This run uses the IHP SG13G2 PDK with a modified .lib file. The gates' delay, capacitance and power values were changed, so the results differ from those of the original IHP SG13G2. The other PDK files (.lef, .gds, wire RC) are unchanged.

--- src/rtl/tv80_bus_bridge.sv ---
// Bridges the TV80 CPU bus strobes onto a single-outstanding request/ack fabric.
// Inserts CPU wait states while the fabric works and times out a missing ack.
module tv80_bus_bridge #(
  parameter int         TIMEOUT  = 255,
  parameter logic [7:0] ERR_DATA = 8'hFF
) (
  input  logic        clk,
  input  logic        reset_n,
  input  logic        mreq_n,
  input  logic        iorq_n,
  input  logic        rd_n,
  input  logic        wr_n,
  input  logic        m1_n,
  input  logic [15:0] A,
  input  logic [7:0]  cpu_dout,
  output logic [7:0]  cpu_di,
  output logic        wait_n,
  input  logic [7:0]  int_vec,
  output logic        req,
  output logic        req_we,
  output logic        req_io,
  output logic [15:0] req_addr,
  output logic [7:0]  req_wdata,
  input  logic        ack,
  input  logic [7:0]  rdata,
  output logic        err
);

  typedef enum logic [1:0] {IDLE, REQ, HOLD} state_t;

  localparam logic [7:0] TMAX = 8'(TIMEOUT - 1);

  state_t     state, state_d;
  logic [7:0] data_q;
  logic [7:0] timer;
  logic [7:0] cpu_di_c;
  logic       wait_c;
  logic       start, inta, tmo_hit, strobes_idle;

  // Refresh (mreq_n low with no rd/wr) must never become a fabric cycle.
  assign start = (m1_n  && (!mreq_n || !iorq_n) && (!rd_n || !wr_n)) ||
                 (!m1_n && !mreq_n && !rd_n);
  assign inta         = !m1_n && !iorq_n;
  assign tmo_hit      = (state == REQ) && (timer == TMAX);
  assign strobes_idle = rd_n && wr_n && mreq_n && iorq_n;

  always_comb begin
    state_d  = state;
    cpu_di_c = data_q;
    wait_c   = 1'b1;
    case (state)
      IDLE: begin
        if (inta) begin
          cpu_di_c = int_vec;
          state_d  = HOLD;
        end else if (start) begin
          wait_c  = 1'b0;
          state_d = REQ;
        end
      end
      REQ: begin
        if (ack) begin
          if (!req_we) cpu_di_c = rdata;
          state_d = HOLD;
        end else if (tmo_hit) begin
          cpu_di_c = ERR_DATA;
          state_d  = HOLD;
        end else begin
          wait_c = 1'b0;
        end
      end
      HOLD: begin
        if (strobes_idle) state_d = IDLE;
      end
      default: state_d = IDLE;
    endcase
  end

  // The CPU sees a quiet bus while reset is held, whatever the strobes do.
  assign cpu_di = reset_n ? cpu_di_c : 8'h00;
  assign wait_n = reset_n ? wait_c   : 1'b1;

  always_ff @(posedge clk or negedge reset_n) begin
    if (!reset_n) begin
      state     <= IDLE;
      req       <= 1'b0;
      req_we    <= 1'b0;
      req_io    <= 1'b0;
      req_addr  <= 16'h0000;
      req_wdata <= 8'h00;
      data_q    <= 8'h00;
      timer     <= 8'h00;
      err       <= 1'b0;
    end else begin
      state <= state_d;
      err   <= 1'b0;
      case (state)
        IDLE: begin
          if (inta) begin
            data_q <= int_vec;
          end else if (start) begin
            req_addr  <= A;
            req_we    <= !wr_n;
            req_io    <= !iorq_n;
            req_wdata <= cpu_dout;
            req       <= 1'b1;
            timer     <= 8'h00;
          end
        end
        REQ: begin
          if (ack) begin
            req <= 1'b0;
            if (!req_we) data_q <= rdata;
          end else if (tmo_hit) begin
            req    <= 1'b0;
            err    <= 1'b1;
            data_q <= ERR_DATA;
          end else begin
            timer <= timer + 8'd1;
          end
        end
        default: ;
      endcase
    end
  end

endmodule

--- config.mk ---
export PLATFORM = ihp-sg13g2
export DESIGN_NAME = tv80_bus_bridge
export DESIGN_NICKNAME = d
export VERILOG_FILES = /design/src/rtl/tv80_bus_bridge.sv
export SDC_FILE = /design/constraint.sdc
export NUM_CORES = 1
export LEC_CHECK = 0
export ABC_AREA = 0
export BUFFER_PORTS_ARGS = -buffer_cell sg13g2_buf_4
export CAP_MARGIN = 30
export CORE_UTILIZATION = 46
export DETAILED_ROUTE_END_ITERATION = 16
export LIB_FILES = /design/modified/sg13g2_stdcell_typ_1p20V_25C.lib
export PLACE_DENSITY = 0.79
export SYNTH_ARGS = -nofsm -noshare
export SYNTH_HDL_FRONTEND = slang
export SYNTH_SLANG_ARGS = --single-unit
--- constraint.sdc ---
create_clock -name clk -period 1.59 [get_ports clk]
set_input_delay 0.318 -clock clk [delete_from_list [all_inputs] [get_ports clk]]
set_output_delay 0.318 -clock clk [all_outputs]
set_load 0.03 [all_outputs]
--- ihp-sg13g2_excerpts/config.mk ---
# Excerpt of ihp-sg13g2/config.mk
# The design's config.mk overrides what is set with ?=.
export DONT_USE_CELLS += \
sg13g2_lgcp_1 \
sg13g2_sighold \
sg13g2_slgcp_1 \
sg13g2_dfrbp_2
export CORE_MARGIN ?= 17.5
export PLACE_DENSITY ?= 0.65
export MIN_ROUTING_LAYER    ?= Metal2
export MAX_ROUTING_LAYER    ?= Metal5
--- ihp-sg13g2_excerpts/tech.lef ---
# Excerpt of ihp-sg13g2/lef/sg13g2_tech.lef
LAYER Metal2
  TYPE ROUTING ;
  DIRECTION VERTICAL ;
  PITCH 0.48 ;
  WIDTH 0.20 ;
END Metal2
LAYER Metal3
  TYPE ROUTING ;
  DIRECTION HORIZONTAL ;
  PITCH 0.42 ;
  WIDTH 0.20 ;
END Metal3
LAYER Metal4
  TYPE ROUTING ;
  DIRECTION VERTICAL ;
  PITCH 0.48 ;
  WIDTH 0.20 ;
END Metal4
LAYER Metal5
  TYPE ROUTING ;
  DIRECTION HORIZONTAL ;
  PITCH 0.42 ;
  WIDTH 0.20 ;
END Metal5
# Excerpt of ihp-sg13g2/lef/sg13g2_stdcell.lef
SITE CoreSite
  CLASS CORE ;
  SIZE 0.48 BY 3.78 ;
END CoreSite
--- ihp-sg13g2_excerpts/setRC.tcl ---
# Excerpt of ihp-sg13g2/setRC.tcl
# Resistance in kohm and capacitance in pF, per um of wire. Final timing uses extracted values instead.
set_layer_rc -layer Metal2 -resistance 2.53519E-03 -capacitance 1.69121E-04
set_layer_rc -layer Metal3 -resistance 1.54329E-03 -capacitance 1.82832E-04
set_layer_rc -layer Metal4 -resistance 6.31424E-04 -capacitance 1.66454E-04
set_layer_rc -layer Metal5 -resistance 6.84051E-04 -capacitance 8.57431E-05
set_wire_rc -signal -resistance 2.07259E-03 -capacitance 1.73072E-04
set_wire_rc -clock -resistance 2.48603E-03 -capacitance 1.44812E-04
--- ihp-sg13g2_excerpts/modified/cells.lib ---
/* Modified .lib (not the original IHP SG13G2 values) */
/* Excerpt of the modified library that the flow read. Cells: for some kinds of gate, the type with
   the most instances after synthesis of the first run. Some cells of the worst setup path after
   layout of the first run are included. Some of that path's arcs have their delay table, with only
   the index points near the path's slews and loads. Of an arc's conditions, only those that set its
   delay on the path are kept. Further tables are examples, with their first few index points only.
   Other cells, attributes and tables are omitted. */
/* /design/modified/sg13g2_stdcell_typ_1p20V_25C.lib (modified) */
library (sg13g2_stdcell_typ_1p20V_25C) {
  delay_model : table_lookup;
  capacitive_load_unit (1,pf);
  leakage_power_unit : "1pW";
  time_unit : "1ns";
  voltage_unit : "1V";
  nom_voltage : 1.2;
  power_lut_template (POWER_7x7ds1) {
    variable_1 : input_transition_time;
    variable_2 : total_output_net_capacitance;
  }
  lu_table_template (TIMING_DELAY_7x7ds1) {
    variable_1 : input_net_transition;
    variable_2 : total_output_net_capacitance;
  }
  power_lut_template (passive_POWER_7x1ds1) {
    variable_1 : input_transition_time;
  }
  cell (sg13g2_a221oi_1) {
    area : 14.5152;
    cell_leakage_power : 135.756;
    pin (Y) {
      direction : "output";
      function : "!((A1*A2)+(B1*B2)+C1)";
      max_capacitance : 0.3;
      timing () {
        related_pin : "A1";
        timing_sense : negative_unate;
        timing_type : combinational;
        when : "(A2 * !B1 * !B2 * !C1)";
        cell_fall (TIMING_DELAY_7x7ds1) {
          index_1 ("0.0186, 0.0966");
          index_2 ("0.001, 0.0234");
          values ( \
            "0.0523374, 0.154429", \
            "0.0891793, 0.197393" \
          );
        }
      }
    }
    pin (A1) {
      direction : "input";
      capacitance : 0.00308521;
      rise_capacitance : 0.0030589;
      fall_capacitance : 0.00311152;
    }
    pin (A2) {
      direction : "input";
      capacitance : 0.00312257;
      rise_capacitance : 0.00317279;
      fall_capacitance : 0.00307236;
    }
    pin (B1) {
      direction : "input";
      capacitance : 0.00304151;
      rise_capacitance : 0.00303286;
      fall_capacitance : 0.00305016;
    }
    pin (B2) {
      direction : "input";
      capacitance : 0.00314141;
      rise_capacitance : 0.00320866;
      fall_capacitance : 0.00307418;
    }
    pin (C1) {
      direction : "input";
      capacitance : 0.00297014;
      rise_capacitance : 0.0030507;
      fall_capacitance : 0.00288957;
    }
  }
  cell (sg13g2_and2_1) {
    area : 9.072;
    cell_leakage_power : 152.747;
    pin (X) {
      direction : "output";
      function : "(A*B)";
      max_capacitance : 0.3;
    }
    pin (A) {
      direction : "input";
      capacitance : 0.00251713;
      rise_capacitance : 0.00251893;
      fall_capacitance : 0.00251533;
    }
    pin (B) {
      direction : "input";
      capacitance : 0.00251076;
      rise_capacitance : 0.0025636;
      fall_capacitance : 0.00245791;
    }
  }
  cell (sg13g2_and4_1) {
    area : 14.5152;
    pin (X) {
      direction : "output";
      function : "(A*B*C*D)";
      max_capacitance : 0.3;
      timing () {
        related_pin : "C";
        timing_sense : positive_unate;
        timing_type : combinational;
        cell_rise (TIMING_DELAY_7x7ds1) {
          index_1 ("0.0186, 0.0966");
          index_2 ("0.001, 0.0234");
          values ( \
            "0.251002, 0.40495", \
            "0.303372, 0.457855" \
          );
        }
      }
    }
    pin (A) {
      direction : "input";
      capacitance : 0.00234607;
      rise_capacitance : 0.00233284;
      fall_capacitance : 0.00235931;
    }
    pin (B) {
      direction : "input";
      capacitance : 0.00247083;
      rise_capacitance : 0.00250496;
      fall_capacitance : 0.0024367;
    }
    pin (C) {
      direction : "input";
      capacitance : 0.00246628;
      rise_capacitance : 0.00250962;
      fall_capacitance : 0.00242294;
    }
    pin (D) {
      direction : "input";
      capacitance : 0.00247416;
      rise_capacitance : 0.00252685;
      fall_capacitance : 0.00242146;
    }
  }
  cell (sg13g2_buf_1) {
    area : 7.2576;
    cell_leakage_power : 115.833;
    pin (X) {
      direction : "output";
      function : "A";
      max_capacitance : 0.3;
      timing () {
        related_pin : "A";
        timing_sense : positive_unate;
        timing_type : combinational;
        cell_rise (TIMING_DELAY_7x7ds1) {
          index_1 ("0.0966, 0.174");
          index_2 ("0.001, 0.0234");
          values ( \
            "0.102058, 0.18355", \
            "0.127659, 0.210058" \
          );
        }
      }
    }
    pin (A) {
      direction : "input";
      capacitance : 0.00172018;
      rise_capacitance : 0.00174247;
      fall_capacitance : 0.00169788;
    }
  }
  cell (sg13g2_dfrbpq_1) {
    area : 48.9888;
    cell_leakage_power : 382.887;
    pin (Q) {
      direction : "output";
      function : "IQ";
      max_capacitance : 0.3;
      timing () {
        related_pin : "CLK";
        timing_sense : non_unate;
        timing_type : rising_edge;
        cell_rise (TIMING_DELAY_7x7ds1) {
          index_1 ("0.0186, 0.0966");
          index_2 ("0.001, 0.0234");
          values ( \
            "0.161001, 0.228203", \
            "0.199699, 0.267493" \
          );
        }
      }
    }
    pin (CLK) {
      direction : "input";
      capacitance : 0.00246502;
      rise_capacitance : 0.00264272;
      fall_capacitance : 0.00225769;
      internal_power () {
        rise_power (passive_POWER_7x1ds1) {
          index_1 ("0.0186, 0.0966, 0.174");
          values ( \
            "0.0115991, 0.0111935, 0.0112212" \
          );
        }
      }
    }
    pin (D) {
      direction : "input";
      capacitance : 0.00126346;
      rise_capacitance : 0.00125448;
      fall_capacitance : 0.00127245;
    }
    pin (RESET_B) {
      direction : "input";
      capacitance : 0.00452713;
      rise_capacitance : 0.00453597;
      fall_capacitance : 0.00451976;
    }
    ff (IQ,IQN) {
      clear : "RESET_B'";
      clocked_on : "CLK";
      next_state : "D";
    }
  }
  cell (sg13g2_inv_1) {
    area : 5.4432;
    cell_leakage_power : 73.0837;
    pin (Y) {
      direction : "output";
      function : "!(A)";
      max_capacitance : 0.3;
      timing () {
        related_pin : "A";
        timing_sense : negative_unate;
        timing_type : combinational;
        cell_rise (TIMING_DELAY_7x7ds1) {
          index_1 ("0.0186, 0.0966");
          index_2 ("0.001, 0.0234, 0.039");
          values ( \
            "0.0285849, 0.118007, 0.17811", \
            "0.0553684, 0.177057, 0.239555" \
          );
        }
      }
    }
    pin (A) {
      direction : "input";
      capacitance : 0.00237998;
      rise_capacitance : 0.00242294;
      fall_capacitance : 0.00233704;
    }
  }
  cell (sg13g2_mux2_1) {
    area : 18.144;
    cell_leakage_power : 194.608;
    pin (X) {
      direction : "output";
      function : "(!S*A0)+(S*A1)";
      max_capacitance : 0.3;
      timing () {
        related_pin : "A0";
        timing_sense : positive_unate;
        timing_type : combinational;
        cell_rise (TIMING_DELAY_7x7ds1) {
          index_1 ("0.0186, 0.0966");
          index_2 ("0.001, 0.0234, 0.039");
          values ( \
            "0.0956479, 0.181146, 0.234887", \
            "0.138643, 0.224544, 0.278402" \
          );
        }
      }
      internal_power () {
        related_pin : "S";
        rise_power (POWER_7x7ds1) {
          index_1 ("0.0186, 0.0966");
          index_2 ("0.001, 0.0234, 0.039");
          values ( \
            "0.00726142, 0.0075659, 0.0075879", \
            "0.00718834, 0.00747738, 0.0075241" \
          );
        }
      }
    }
    pin (A0) {
      direction : "input";
      capacitance : 0.00289177;
      rise_capacitance : 0.00293593;
      fall_capacitance : 0.0028476;
    }
    pin (A1) {
      direction : "input";
      capacitance : 0.00299999;
      rise_capacitance : 0.00304398;
      fall_capacitance : 0.00295601;
    }
    pin (S) {
      direction : "input";
      capacitance : 0.00525232;
      rise_capacitance : 0.00530045;
      fall_capacitance : 0.00520419;
    }
  }
  cell (sg13g2_nand3b_1) {
    area : 12.7008;
    cell_leakage_power : 156.048;
    pin (Y) {
      direction : "output";
      function : "!(!A_N*B*C)";
      max_capacitance : 0.3;
      timing () {
        related_pin : "A_N";
        timing_sense : positive_unate;
        timing_type : combinational;
        cell_rise (TIMING_DELAY_7x7ds1) {
          index_1 ("0.0186, 0.0966, 0.174");
          index_2 ("0.001, 0.0234, 0.039");
          values ( \
            "0.0708312, 0.154155, 0.210053", \
            "0.113968, 0.198108, 0.254194", \
            "0.141362, 0.226072, 0.282234" \
          );
        }
      }
    }
    pin (A_N) {
      direction : "input";
      capacitance : 0.00180027;
      rise_capacitance : 0.00182454;
      fall_capacitance : 0.001776;
    }
    pin (B) {
      direction : "input";
      capacitance : 0.0024082;
      rise_capacitance : 0.00249382;
      fall_capacitance : 0.00232258;
    }
    pin (C) {
      direction : "input";
      capacitance : 0.00242177;
      rise_capacitance : 0.00252003;
      fall_capacitance : 0.00232351;
    }
  }
  cell (sg13g2_nor2b_1) {
    area : 9.072;
    cell_leakage_power : 131.561;
    pin (Y) {
      direction : "output";
      function : "!(A+!B_N)";
      max_capacitance : 0.3;
      timing () {
        related_pin : "A";
        timing_sense : negative_unate;
        timing_type : combinational;
        cell_rise (TIMING_DELAY_7x7ds1) {
          index_1 ("0.0186, 0.0966, 0.174");
          index_2 ("0.001, 0.0234");
          values ( \
            "0.0437993, 0.208429", \
            "0.0722351, 0.252166", \
            "0.0875642, 0.293634" \
          );
        }
      }
    }
    pin (A) {
      direction : "input";
      capacitance : 0.00304042;
      rise_capacitance : 0.00311728;
      fall_capacitance : 0.00296356;
    }
    pin (B_N) {
      direction : "input";
      capacitance : 0.00235657;
      rise_capacitance : 0.00238798;
      fall_capacitance : 0.00232517;
    }
  }
  cell (sg13g2_o21ai_1) {
    area : 9.072;
    cell_leakage_power : 139.304;
    pin (Y) {
      direction : "output";
      function : "!((A1+A2)*B1)";
      max_capacitance : 0.3;
      timing () {
        related_pin : "A1";
        timing_sense : negative_unate;
        timing_type : combinational;
        cell_rise (TIMING_DELAY_7x7ds1) {
          index_1 ("0.0186, 0.0966");
          index_2 ("0.001, 0.0234");
          values ( \
            "0.114967, 0.384638", \
            "0.163999, 0.440375" \
          );
        }
      }
      internal_power () {
        related_pin : "B1";
        rise_power (POWER_7x7ds1) {
          index_1 ("0.0186, 0.0966");
          index_2 ("0.001, 0.0234, 0.039");
          values ( \
            "0.00177792, 0.00231708, 0.00230907", \
            "0.00161691, 0.00206929, 0.0021102" \
          );
        }
      }
    }
    pin (A1) {
      direction : "input";
      capacitance : 0.0030344;
      rise_capacitance : 0.00311776;
      fall_capacitance : 0.00295103;
    }
    pin (A2) {
      direction : "input";
      capacitance : 0.00300654;
      rise_capacitance : 0.00317479;
      fall_capacitance : 0.00283829;
    }
    pin (B1) {
      direction : "input";
      capacitance : 0.00288867;
      rise_capacitance : 0.00296966;
      fall_capacitance : 0.00280768;
    }
  }
  cell (sg13g2_or2_1) {
    area : 9.072;
    cell_leakage_power : 122.938;
    pin (X) {
      direction : "output";
      function : "(A+B)";
      max_capacitance : 0.3;
      timing () {
        related_pin : "A";
        timing_sense : positive_unate;
        timing_type : combinational;
        cell_rise (TIMING_DELAY_7x7ds1) {
          index_1 ("0.0186, 0.0966");
          index_2 ("0.001, 0.0234");
          values ( \
            "0.0913141, 0.198192", \
            "0.151519, 0.259245" \
          );
        }
      }
    }
    pin (A) {
      direction : "input";
      capacitance : 0.00254281;
      rise_capacitance : 0.00253308;
      fall_capacitance : 0.00255254;
    }
    pin (B) {
      direction : "input";
      capacitance : 0.00236603;
      rise_capacitance : 0.00241943;
      fall_capacitance : 0.00231263;
    }
  }
}
# results with the modified .lib
# [After elaboration in Yosys (flattened, before gate mapping)]
# Index checks and enable logic that the tools add are counted.
# Widths: inputs -> output; s select.
[word_totals] mem_bits_rw=0 wordCells=74 mem_bits_ro=0 n_memories=0 input_bits=48 ff_bits=46 latchBits=0
[op_classes] div_mod_pow=0 magnitude_cmp=0 reduce_logical=23 mux=30 multipliers=0 n_bitwise=1 n_eq_ne=10 n_addsub=1 shifts=0
[ops] operator="$mux 8" n=9
[ops] operator="$pmux 8 s2" n=2
[ops] operator="$mux 1" n=11
[ops] operator="$mux 2" n=5
[ops] operator="$ne 2x2->1 const B" n=5
[ops] operator="$logic_and 1x1->1" n=9
[ops] operator="$add 8x1->8 const B" n=1
[ops] operator="$eq 8x8->1 const B" n=1
[ops] operator="$ne 3x3->1 const B" n=2
[ops] operator="$pmux 2 s3" n=1
[ops] operator="$reduce_and 3->1" n=2
[ops] operator="$logic_not 1->1" n=5
[ops] operator="$reduce_and 5->1" n=1
[ops] operator="$pmux 1 s2" n=2
[ops] operator="$reduce_and 4->1" n=1
[ops] operator="$logic_or 1x1->1" n=3
[ops] operator="$eq 2x1->1 const B" n=1
[ops] operator="$eq 2x2->1 const B" n=1
[ops] operator="$logic_not 2->1" n=1
[ops] operator="$reduce_bool 2->1" n=1
[ops] operator="$not 1->1" n=1

# [Depth between registers and ports, before layout]
# Gate-level depths: netlist of the first run.
[logic_depth] word_depth=9 mapped_depth=8 depth_no_buf=5

# [Worst setup path before layout of the first run]
# OpenSTA, ideal clock, no wires.
[synth_path] kind="flip-flop to output port" from="register timer[5]" to="output port cpu_di[0]" slack_ps=-288 required_time_ps=1272 path_stages_with_launch=7 arrival_ps=1560 n_path_buf=1 path_cell_list="dfrbpq_1 and4_1 and4_1 and2_1 buf_8 a221oi_1 nor2b_1"
[synth_between] elab_chain_cells=6
[synth_rtl] element="start, declared" line_no="35" rtl="logic [7:0] timer;"
[synth_rtl] element="start signal, assigned" line_no="119" rtl="timer <= timer + 8'd1;"
[synth_rtl] element="$eq 8x8->1" line_no="44" rtl="assign tmo_hit = (state == REQ) && (timer == TMAX);"
[synth_rtl] element="$logic_and 1x1->1" line_no="44"
[synth_rtl] element="$mux 8" line_no="65" rtl="end else if (tmo_hit) begin"
[synth_rtl] element="$mux 8"
[synth_rtl] element="$pmux 8 s2"
[synth_rtl] element="$mux 8" line_no="80" rtl="assign cpu_di = reset_n ? cpu_di_c : 8'h00;"
[synth_rtl] element="end, declared" line_no="16" rtl="output logic [7:0] cpu_di,"
# Every way passes these cells.

# [Worst setup path in the final report of the first run]
[layout_path] from="register timer[6]" to="output port cpu_di[7]"
[layout_between] elab_chain_cells=6
[layout_rtl] element="$eq 8x8->1" line_no="44"
[layout_rtl] element="$logic_and 1x1->1" line_no="44"
[layout_rtl] element="$mux 8" line_no="65"
[layout_rtl] element="$mux 8"
[layout_rtl] element="$pmux 8 s2"
[layout_rtl] element="via cpu_di_c[7]" line_no="36" rtl="logic [7:0] cpu_di_c;"
[layout_rtl] element="$mux 8" line_no="80"
# The timed path passes the listed nets, and every way through them passes these cells.

# [Use of the excerpt's cells after synthesis of the first run]
[synth_cells_by_type] cell_type="dfrbpq_1" n=46 area_um2=2253.5
[synth_cells_by_type] cell_type="mux2_1" n=24 area_um2=435.5
[synth_cells_by_type] cell_type="o21ai_1" n=23 area_um2=208.7
[synth_cells_by_type] cell_type="nand3b_1" n=15 area_um2=190.5
[synth_cells_by_type] cell_type="nor2b_1" n=15 area_um2=136.1
[synth_cells_by_type] cell_type="inv_1" n=13 area_um2=70.8
[synth_cells_by_type] cell_type="a221oi_1" n=9 area_um2=130.6
[synth_cells_by_type] cell_type="buf_1" n=7 area_um2=50.8
[synth_cells_by_type] cell_type="and2_1" n=3 area_um2=27.2
[synth_cells_by_type] cell_type="and4_1" n=2 area_um2=29.0
[synth_cells_by_type] cell_type="or2_1" n=2 area_um2=18.1
[synth_cells_by_type] cell_type="types not in the excerpt (14)" n=68 area_um2=654.9
[synth_cells_by_type] cell_type="all cells" n=227 area_um2=4205.7

# [Cell delays on the worst setup path of the routed design of the first run]
# Extracted parasitics: loads include the wires, and delays are computed at the effective capacitance, not at the whole load.
[layout_path_start] kind="flip-flop to output port" launch_clk_at_ns=0.2695
[layout_arcs] cell_type="dfrbpq_1" arc="CLK to Q" edges="rise to rise" wire_delay_in_ns=0.0000 input_transition_ns=0.0537 load_pF=0.0076 arc_delay_ns=0.1981 t_out_ns=0.4676
[layout_arcs] cell_type="and4_1" arc="C to X" edges="rise to rise" wire_delay_in_ns=0.0001 input_transition_ns=0.0420 load_pF=0.0082 arc_delay_ns=0.3159 t_out_ns=0.7836
[layout_arcs] cell_type="and4_1" arc="A to X" edges="rise to rise" wire_delay_in_ns=0.0001 input_transition_ns=0.1046 load_pF=0.0085 arc_delay_ns=0.3228 t_out_ns=1.1064
[layout_arcs] cell_type="buf_1" arc="A to X" edges="rise to rise" wire_delay_in_ns=0.0001 input_transition_ns=0.1083 load_pF=0.0036 arc_delay_ns=0.1152 t_out_ns=1.2218
[layout_arcs] cell_type="a221oi_1" arc="A1 to Y" edges="rise to fall" wire_delay_in_ns=0.0000 input_transition_ns=0.0342 load_pF=0.0052 arc_delay_ns=0.0793 t_out_ns=1.3010
[layout_arcs] cell_type="a21oi_1" arc="B1 to Y" edges="fall to rise" wire_delay_in_ns=0.0000 input_transition_ns=0.1000 load_pF=0.0104 arc_delay_ns=0.1344 t_out_ns=1.4356
[layout_arcs] cell_type="and2_2" arc="B to X" edges="rise to rise" wire_delay_in_ns=0.0001 input_transition_ns=0.1195 load_pF=0.0086 arc_delay_ns=0.2597 t_out_ns=1.6953
[layout_arcs] cell_type="buf_8" arc="A to X" edges="rise to rise" wire_delay_in_ns=0.0001 input_transition_ns=0.0695 load_pF=0.0327 arc_delay_ns=0.1143 t_out_ns=1.8098
[layout_capture] arrival_ns=1.8102 required_time_ns=1.2720 slack_ns=-0.5382

# results with the modified .lib
==> results of run 1 <==
## cell type report
cell class                      instances  share of cell area
Sequential cell                        46               0.370
Timing Repair Buffer                  152               0.302
Multi-Input combinational cell        152               0.286
Clock buffer                           14              0.0274
Inverter                               13              0.0125
Clock inverter                          2             0.00179
## cell usage after synthesis
cell	instances	area (sq um)
or2_1	2	18.1
buf_1	7	50.8
nor2b_1	15	136
nand3_1	10	90.7
a21oi_1	9	81.6
buf_2	4	36.3
mux2_1	24	435
nor2_2	1	10.9
nand2_1	14	102
a22oi_1	3	32.5
nand4_1	3	32.7
dfrbpq_1	46	2250
and4_1	2	29.0
nor2_1	3	21.8
inv_1	13	70.8
nand2b_1	11	99.8
and2_1	3	27.2
nor3_1	2	18.1
o21ai_1	23	209
and3_1	2	25.4
a21o_1	1	12.7
a221oi_1	9	131
buf_4	3	43.5
nand3b_1	15	191
buf_8	2	47.2
## layer usage
layer	vias up	GRT usage	part of all wire
Metal3	33	0.133	0.49
Metal1	1132	-	-
Metal5	-	0	0
Metal2	948	0.187	0.50
Metal4	0	0	0.018
## power by group through the flow
stage | registers (uW) | logic [uW] | clock network (uW)
after floorplan | 2750 | 766 | 0
after global placement | 2450 | 1780 | 0
after detailed placement | 2470 | 1800 | 0
after CTS | 2450 | 1920 | 474
after global routing | 2480 | 2050 | 528
final | 2450 | 1910 | 462
## flip-flops by register name, summed over array words and instances (netlist names), 2 cells and up
register / count
req_addr: 16
data_q: 8
req_wdata: 8
timer: 8
state: 2
## worst paths after layout
check,start,cells past startpoint,end
worst max-delay path,timer[6]$_DFFE_PN0P_,7,cpu_di[7]
worst min-delay path,reset_n,1,data_q[2]$_DFF_PN0_
worst max register to register,timer[6]$_DFFE_PN0P_,13,timer[5]$_DFFE_PN0P_
worst min register to register,req_io$_DFFE_PN0P_,2,req_io$_DFFE_PN0P_
max in group asynchronous,reset_n,4,req_wdata[6]$_DFFE_PN0P_
min in group clk,wr_n,2,req_we$_DFFE_PN0P_
## worst max-delay path: stages (launching register included)
cell	delay (ps)
dfrbpq_1	200
and4_1	320
and4_1	320
buf_1	120
a221oi_1	80
a21oi_1	130
and2_2	260
buf_8	110
## timing repair
item                       4_1_cts  5_1_grt
setup endpoints to repair       12       26
gates resized for setup         16        4
pin swaps                        4        4
setup buffers                    7        4
## per-stage QoR
stage | instances | hold slack [ps]
5_1_grt | 379 | 230
2_1_floorplan | 227 | 296
4_1_cts | 376 | 259
3_3_place_gp | 353 | 316
6_report | 379 | 269
3_5_place_dp | 353 | 325
## logic make-up after synthesis
| group | after synthesis | synth area share |
|---|---|---|
| DFF | 46 | 0.536 |
| muxes | 24 | 0.104 |
| AOI/OAI and AO/OA | 45 | 0.111 |
| and+or+nand+nor | 83 | 0.191 |
| buffers and inverters | 29 | 0.0591 |
==> out/results.ini, run 1 <==
[layout]
area.sequential_sq_mm=0.00226
nets=422
num-fill-cells=411
fin_area_sq_mm=0.00609
area_growth_pct=44.8
multi_input_area_sq_mm=0.00174
antenna_cells=0
drive_gt1_frac=0.314
final_cell_mix=buf_4 (84), buf_1 (64), dfrbpq_1 (45), mux2_1 (24), o21ai_1 (23)
fin_util=0.706
layout_commonest_cell=buf_4

[clocking]
cts-buffers-inserted=9
cts_tree=done
clk_pin_slew_ps=50
cts_sinks=46
cts_root_buffer=buf_4
ctsHoldBuffers=0
clk_latency_ps=280
clock_path_buffers=2
htree_levels=3

[placement]
dp_hpwl_um=7800
preCtsSetupSlack_ps=-253
portBuffers=84
place.gp.congestion=0.558
dpl_cell_area_sq_mm=0.00571

[pwr]
seq_power_share=0.508
leakage_uw=0.157
pwr-share-clk=0.096
combPwrFrac=0.396
power.total_uw=4820
powerDensity_mw_per_mm2=791
switching_share=0.278
intPower_uw=3480
p_sw_uw=1340
ir_drop_mv=14.3

[timing]
setup_ws_ps=-538
finalCriticalPeriod_ps=2130
maxSlewViolCount=0
hold_viol_final=0
rsz0062_at_grt=yes
fin_crit_sh=1.34
setup-violations-final=17
fmax_mhz=470
finClkSkew_ps=11.7
slew_headroom=0.898
tightest_slew_ps=256
fanout_violations=0
fin_setup_tns_ps=-4950

[route]
via_per_inst=5.58
wirelength_um=9640
antenna_left=0
metal3WireLength_um=4690
metal4_length_um=174
drc_errors=0
vias=2113
wire_per_inst_um=25.4
firstDrtPassIters=4
drt-metal2-wl_um=4780
drt_iter0_drc=119

[die]
tap_cells=0
rows=24
start_util=0.488
io_pins=85
core_sq_mm=0.00862
fp.dieArea_sq_mm=0.0171
die_h_um=131
die_w_um=131

[setup_path]
crit_path_max_fanout=2
ff2ff_setup_slack_ps=-260
critPathKind=register to output pin
arrival_ps=1810
crit_required_ps=1270
crit_path_end_kind=output pin
crit_path_start_kind=register

[logic_synthesis]
netlist_instances=227
ys_seq_area_frac=0.536
yosysWarnings=1
syn-cell-area_sq_mm=0.00421
postSynthAreaPerCell_sq_um=18.5
synthDistinctLibCells=25
synth_seq_cells=46
syn-num-nets=275

[global_routing]
grt_overflow=0
antenna_found_initial=0
grt_usage=0.0784
grt_pass1_wl_um=14900
grt_max_degree=9
grt_pass1_vias=2226

[run_status]
status=finished, violations left
failed_checks=setup timing

[job]
maxCapViolations=0

[min_path]
hold_path.class=input port to async pin

Power figures use the tool's default switching activity.
==> inputs of run 2 (changes only) <==
--- a/config.mk
+++ b/config.mk
@@ -8,10 +8,11 @@
 export ABC_AREA = 0
 export BUFFER_PORTS_ARGS = -buffer_cell sg13g2_buf_4
 export CAP_MARGIN = 30
-export CORE_UTILIZATION = 46
+export CORE_UTILIZATION = 47
+export CTS_BUF_LIST = sg13g2_buf_4 sg13g2_buf_8
 export DETAILED_ROUTE_END_ITERATION = 16
 export LIB_FILES = /design/modified/sg13g2_stdcell_typ_1p20V_25C.lib
-export PLACE_DENSITY = 0.79
+export PLACE_DENSITY = 0.81
 export SYNTH_ARGS = -nofsm -noshare
 export SYNTH_HDL_FRONTEND = slang
 export SYNTH_SLANG_ARGS = --single-unit
==> constraint.sdc (replaced) <==
create_clock -name clk -period 1.59 [get_ports clk]
set_input_delay 0.159 -clock clk [delete_from_list [all_inputs] [get_ports clk]]
set_output_delay 0.159 -clock clk [all_outputs]
set_load 0.03 [all_outputs]
# results with the modified .lib
==> run 2 against run 1 <==
The flow still finishes with violations (setup timing). Critical path depth unchanged. Wire length down 3.1%. Core utilization down 0.90 points. Combinational power about the same. Cell count down 4.7%. Sequential share of layout area up 0.83 points. Clock power down 8.4%. Hold slack worse by 170 ps. Total power down 1.2%. Critical endpoint unchanged. Largest cell class unchanged. Highest routed layer is now Metal5.
==> out/results.ini, run 2 (same netlist as run 1, synthesis figures left out) <==
[setup_path]
crit_required_ps=1430  ; +160 ps
arrival_ps=1770  ; -40 ps
crit_path_max_fanout=2  ; unchanged
crit_path_end_kind=output pin
critPathKind=register to output pin
crit_path_start_kind=register
ff2ff_setup_slack_ps=-130  ; +130 ps

[clocking]
cts_tree=done
clock_path_buffers=2  ; unchanged
clk_pin_slew_ps=60  ; about the same
clk_latency_ps=280  ; about the same
ctsHoldBuffers=0  ; unchanged
cts-buffers-inserted=9  ; unchanged
cts_root_buffer=buf_4
htree_levels=3  ; unchanged
cts_sinks=46  ; unchanged

[layout]
area_growth_pct=41.5
drive_gt1_frac=0.332  ; +0.0184
fin_util=0.697  ; -0.00895
multi_input_area_sq_mm=0.00174  ; +0.10%
layout_commonest_cell=buf_4
largest-register=req_addr
area.sequential_sq_mm=0.00225  ; about the same
nets=409  ; -3.1%
antenna_cells=0  ; unchanged
final_cell_mix=buf_4 (84), dfrbpq_1 (46), buf_1 (44), mux2_1 (24), o21ai_1 (23)
largest_reg_flops=16  ; unchanged
num-fill-cells=404  ; -1.7%

[pwr]
powerDensity_mw_per_mm2=799  ; +1.1%
leakage_uw=0.157  ; about the same
ir_drop_mv=7.37  ; -48%

[global_routing]
grt_overflow=0  ; unchanged
grt_usage=0.0780  ; -0.000464
grt_pass1_wl_um=14300  ; -3.9%
grt_max_degree=9  ; unchanged
antenna_found_initial=0  ; unchanged
grt_pass1_vias=2232  ; +0.27%

[timing]
fmax_mhz=519  ; +10%
rsz0062_at_grt=yes
fin_crit_sh=1.21  ; -0.127
slew_headroom=0.888  ; -0.00961
setup-violations-final=17  ; unchanged
fanout_violations=0  ; unchanged
maxSlewViolCount=0  ; unchanged
finClkSkew_ps=7.87  ; -3.83 ps
setup_ws_ps=-337  ; +201 ps
fin_setup_tns_ps=-3050  ; +1900 ps
tightest_slew_ps=280  ; +24.1 ps
hold_viol_final=0  ; unchanged
finalCriticalPeriod_ps=1930  ; -201 ps

[min_path]
hold_path.class=input port to async pin

[run_status]
status=finished, violations left
failed_checks=setup timing

[die]
tap_cells=0  ; unchanged
core_sq_mm=0.00853  ; -1.0%
start_util=0.493  ; +0.00498
io_pins=85  ; unchanged
die_h_um=130  ; -0.78%
rows=24  ; unchanged
fp.dieArea_sq_mm=0.0168  ; -1.6%
die_w_um=130  ; -0.78%

[route]
wirelength_um=9340  ; -3.1%
drt_iter0_drc=174  ; +46%
antenna_left=0  ; unchanged
drc_errors=0  ; unchanged
metal3WireLength_um=4310  ; -8.0%
wire_per_inst_um=25.9  ; +1.7%
via_per_inst=5.67  ; +1.7%
vias=2047  ; -3.1%
firstDrtPassIters=4  ; unchanged
metal4_length_um=236  ; +36%
drt-metal2-wl_um=4780  ; about the same

[placement]
place.gp.congestion=0.486  ; -13%
dp_hpwl_um=7270  ; -6.8%
portBuffers=84  ; unchanged

[job]
maxCapViolations=0  ; unchanged

[run 2: cell count changes in the layout (fill, tap and decap cells not counted), moves of 2 or more]
| cell | change |
|---|---|
| buf_1 | -20 |
| buf_2 | +3 |
| inv_1 | -2 |
| inv_2 | +2 |
[run 2: critical path, cell delays in order, from the launching register on]
cell      delay (ps)
dfrbpq_1         190
and4_1           300
and4_1           330
buf_1            130
a221oi_1          80
a21oi_1          110
and2_1           220
buf_8            130
[run 2: through the flow]
step	std cells	setup slack [ps]	instance area, sq um	hold WS [ps]	power (uW)
2_1_floorplan	227	12.3	4230	259	3510
3_3_place_gp	340	26.4	5610	316	4190
3_5_place_dp	340	-18.1	5610	332	4230
4_1_cts	367	-319	5970	104	4790
5_1_grt	361	-480	5950	84.2	5000
6_report	361	-337	5950	103	4760
[run 2: path summary, 6_finish.rpt]
check	end	startpoint	cells after the start
worst min-delay path	state[0]$_DFFE_PN0P_	reset_n	1
max in group asynchronous	timer[2]$_DFFE_PN0P_	reset_n	3
worst max register to register	timer[3]$_DFFE_PN0P_	timer[6]$_DFFE_PN0P_	11
worst max-delay path	cpu_di[7]	timer[6]$_DFFE_PN0P_	7
min in group clk	req_wdata[6]$_DFFE_PN0P_	cpu_dout[6]	2
worst min register to register	req$_DFFE_PN0P_	req$_DFFE_PN0P_	2
[run 2: final cells by class]
cell class | instances | area share
clock buffers | 9 | 0.0220
clock inverters | 2 | 0.00183
inverters | 13 | 0.0134
multi-input cells | 152 | 0.293
flip-flops and latches | 46 | 0.379
repair buffers | 139 | 0.291
[run 2: per-layer routing]
metal   GRT usage  vias up  part of all wire
Metal4    0.00200        2             0.025
Metal5          0        -            0.0016
Metal3      0.125       32              0.46
Metal1          -     1097                 -
Metal2      0.194      916              0.51
[run 2: repair_timing]
item	4_1_cts	5_1_grt
endpoints found under the setup margin	12	25
resized for setup	14	10
setup buffers	16	6
gates cloned	0	0
pin swaps	6	2
[run 2: power by group]
part | internal (uW) | switching, uW
registers | 2290 | 170
clock network | 196 | 228
logic | 950 | 927
total | 3430 | 1320
==> inputs of run 3 (changes only) <==
--- a/config.mk
+++ b/config.mk
@@ -8,11 +8,11 @@
 export ABC_AREA = 0
 export BUFFER_PORTS_ARGS = -buffer_cell sg13g2_buf_4
 export CAP_MARGIN = 30
-export CORE_UTILIZATION = 47
+export CORE_UTILIZATION = 50
 export CTS_BUF_LIST = sg13g2_buf_4 sg13g2_buf_8
 export DETAILED_ROUTE_END_ITERATION = 16
 export LIB_FILES = /design/modified/sg13g2_stdcell_typ_1p20V_25C.lib
-export PLACE_DENSITY = 0.81
+export PLACE_DENSITY = 0.82
 export SYNTH_ARGS = -nofsm -noshare
 export SYNTH_HDL_FRONTEND = slang
 export SYNTH_SLANG_ARGS = --single-unit
==> constraint.sdc (replaced) <==
create_clock -name clk -period 2.4 [get_ports clk]
set_input_delay 0.24 -clock clk [delete_from_list [all_inputs] [get_ports clk]]
set_output_delay 0.24 -clock clk [all_outputs]
set_load 0.03 [all_outputs]
# results with the modified .lib
==> run 3 against run 2 <==
The run now ends clean. Combinational power decreased by 41%. Critical path depth decreased by 1. Cell count decreased by 8.3%.
==> out/results.ini, run 3 (same netlist as run 1, synthesis figures left out) <==
[pwr]
powerDensity_mw_per_mm2=539  ; -33%
ir_drop_mv=4.17  ; -43%
leakage_uw=0.140  ; -11%

[clocking]
clock_path_buffers=2  ; unchanged
cts-buffers-inserted=9  ; unchanged
cts_tree=done
clk_latency_ps=280  ; about the same
cts_setup_buffers=0  ; -16
cts_sinks=46  ; unchanged
cts_root_buffer=buf_4
ctsHoldBuffers=0  ; unchanged
htree_levels=3  ; unchanged
clk_pin_slew_ps=50  ; about the same

[setup_path]
r2r_end=timer[4]$_DFFE_PN0P_
crit_required_ps=2160  ; +730 ps
crit_path_end_kind=output pin
ff2ff_setup_slack_ps=710  ; +840 ps
critPathKind=register to output pin
critPathLaunch=timer[5]$_DFFE_PN0P_
crit_path_max_fanout=8  ; +6
reg2reg_depth=6  ; -5
r2r-start=timer[5]$_DFFE_PN0P_
arrival_ps=1980  ; +210 ps
cp-endpoint=cpu_di[0]
crit_path_start_kind=register

[die]
core_sq_mm=0.00793  ; -7.1%
io_pins=85  ; unchanged
tap_cells=0  ; unchanged
die_h_um=127  ; -2.2%
fp.dieArea_sq_mm=0.0161  ; -4.4%
die_w_um=127  ; -2.2%
start_util=0.530  ; +0.0377
rows=23  ; -4.2%

[timing]
hold_viol_final=0  ; unchanged
rsz0062_at_grt=no
setup-violations-final=0  ; -17
maxSlewViolCount=0  ; unchanged
fanout_violations=0  ; unchanged
fin_setup_tns_ps=0  ; +3050 ps
finClkSkew_ps=8.08  ; +0.213 ps
fin_crit_sh=0.926
fmax_mhz=450
slew_headroom=0.840  ; -0.0480
finalCriticalPeriod_ps=2220
tightest_slew_ps=401  ; +120 ps

[placement]
place.gp.congestion=0.499  ; +2.6%
portBuffers=84  ; unchanged
dp_hpwl_um=6870  ; -5.5%
dpl_cell_area_sq_mm=0.00543  ; -3.2%

[global_routing]
grt_usage=0.0724  ; -0.00555
grt_overflow=0  ; unchanged
antenna_found_initial=0  ; unchanged
grt_pass1_vias=1862  ; -17%
grt_pass1_wl_um=12600  ; -12%
grt_max_degree=9  ; unchanged

[route]
drt_iter0_drc=111  ; -36%
wire_per_inst_um=25.5  ; -1.4%
wirelength_um=8440  ; -9.6%
drc_errors=0  ; unchanged
firstDrtPassIters=4  ; unchanged
vias=1946  ; -4.9%
via_per_inst=5.88  ; +3.7%
antenna_left=0  ; unchanged

[job]
maxCapViolations=0  ; unchanged

[layout]
largest_reg_flops=16  ; unchanged
nets=379  ; -7.3%
antenna_cells=0  ; unchanged
largest-register=req_addr
layout_commonest_cell=buf_4
final_cell_mix=buf_4 (93), dfrbpq_1 (46), buf_1 (25), mux2_1 (24), o21ai_1 (23)
area_growth_pct=32.5
fin_util=0.703  ; +0.00547
fin_area_sq_mm=0.00557  ; -6.4%
drive_gt1_frac=0.287  ; -0.0454

[run_status]
status=complete, no violations

[min_path]
hold_path.class=input port to register

-- run 3: changes by cell type in the layout (fill, tap and decap cells not counted), moves of 5 or more --
cell,before,now
buf_8,10,0
nor2b_2,7,0
buf_1,44,25
inv_2,5,0
nor2b_1,8,15
inv_1,10,15
buf_2,10,0
buf_4,84,93
-- run 3: cell type report --
cell class	instances	area, sq um
Clock buffer	9	131
Clock inverter	2	10.9
Inverter	13	70.8
Sequential cell	46	2250
Fill cell	382	2360
Multi-Input combinational cell	152	1710
Timing Repair Buffer	109	1400
-- run 3: what timing repair did --
| action | 4_1_cts | 5_1_grt |
|---|---|---|
| endpoints found under the setup margin | 0 | 7 |
| gates resized for setup | 0 | 1 |
| hold endpoints to repair | 0 | 0 |
-- run 3: worst max-delay path: stages, from the launching register on --
cell	delay (ps)
dfrbpq_1	240
and4_1	380
and4_1	360
and2_2	370
a221oi_1	100
nor2b_1	100
buf_4	160
-- run 3: routing by layer --
metal,routed length (um),share of wire,vias to the layer above,track usage
Metal1,-,-,1042,-
Metal2,4720,0.56,867,0.197
Metal3,3510,0.42,37,0.102
Metal4,212,0.025,0,0.00208
Metal5,0,0,-,0
-- run 3: worst min-delay path by stage --
stage | from | to | slack [ps] | depth (start not counted)
after global placement | req$_DFFE_PN0P_ | req$_DFFE_PN0P_ | 320 | 2
after floorplan | timer[5]$_DFFE_PN0P_ | timer[5]$_DFFE_PN0P_ | 310 | 2
after detailed placement | req$_DFFE_PN0P_ | req$_DFFE_PN0P_ | 320 | 2
after global routing | wr_n | req_we$_DFFE_PN0P_ | 150 | 2
after CTS | wr_n | req_we$_DFFE_PN0P_ | 170 | 2
final | wr_n | req_we$_DFFE_PN0P_ | 180 | 2
-- run 3: stage by stage --
step / instances / hold slack, ps / worst slack, ps / power (uW)
floorplan: 227 / 307 / 600 / 2310
global placement: 320 / 317 / 430 / 2740
detailed placement: 320 / 322 / 383 / 2760
CTS: 331 / 169 / 73.9 / 3030
global route: 331 / 146 / 23.4 / 3150
finish: 331 / 178 / 177 / 3000
-- run 3: report_power, final --
part	internal, uW	switching (uW)
clock network	129	143
registers	1520	115
logic	536	565
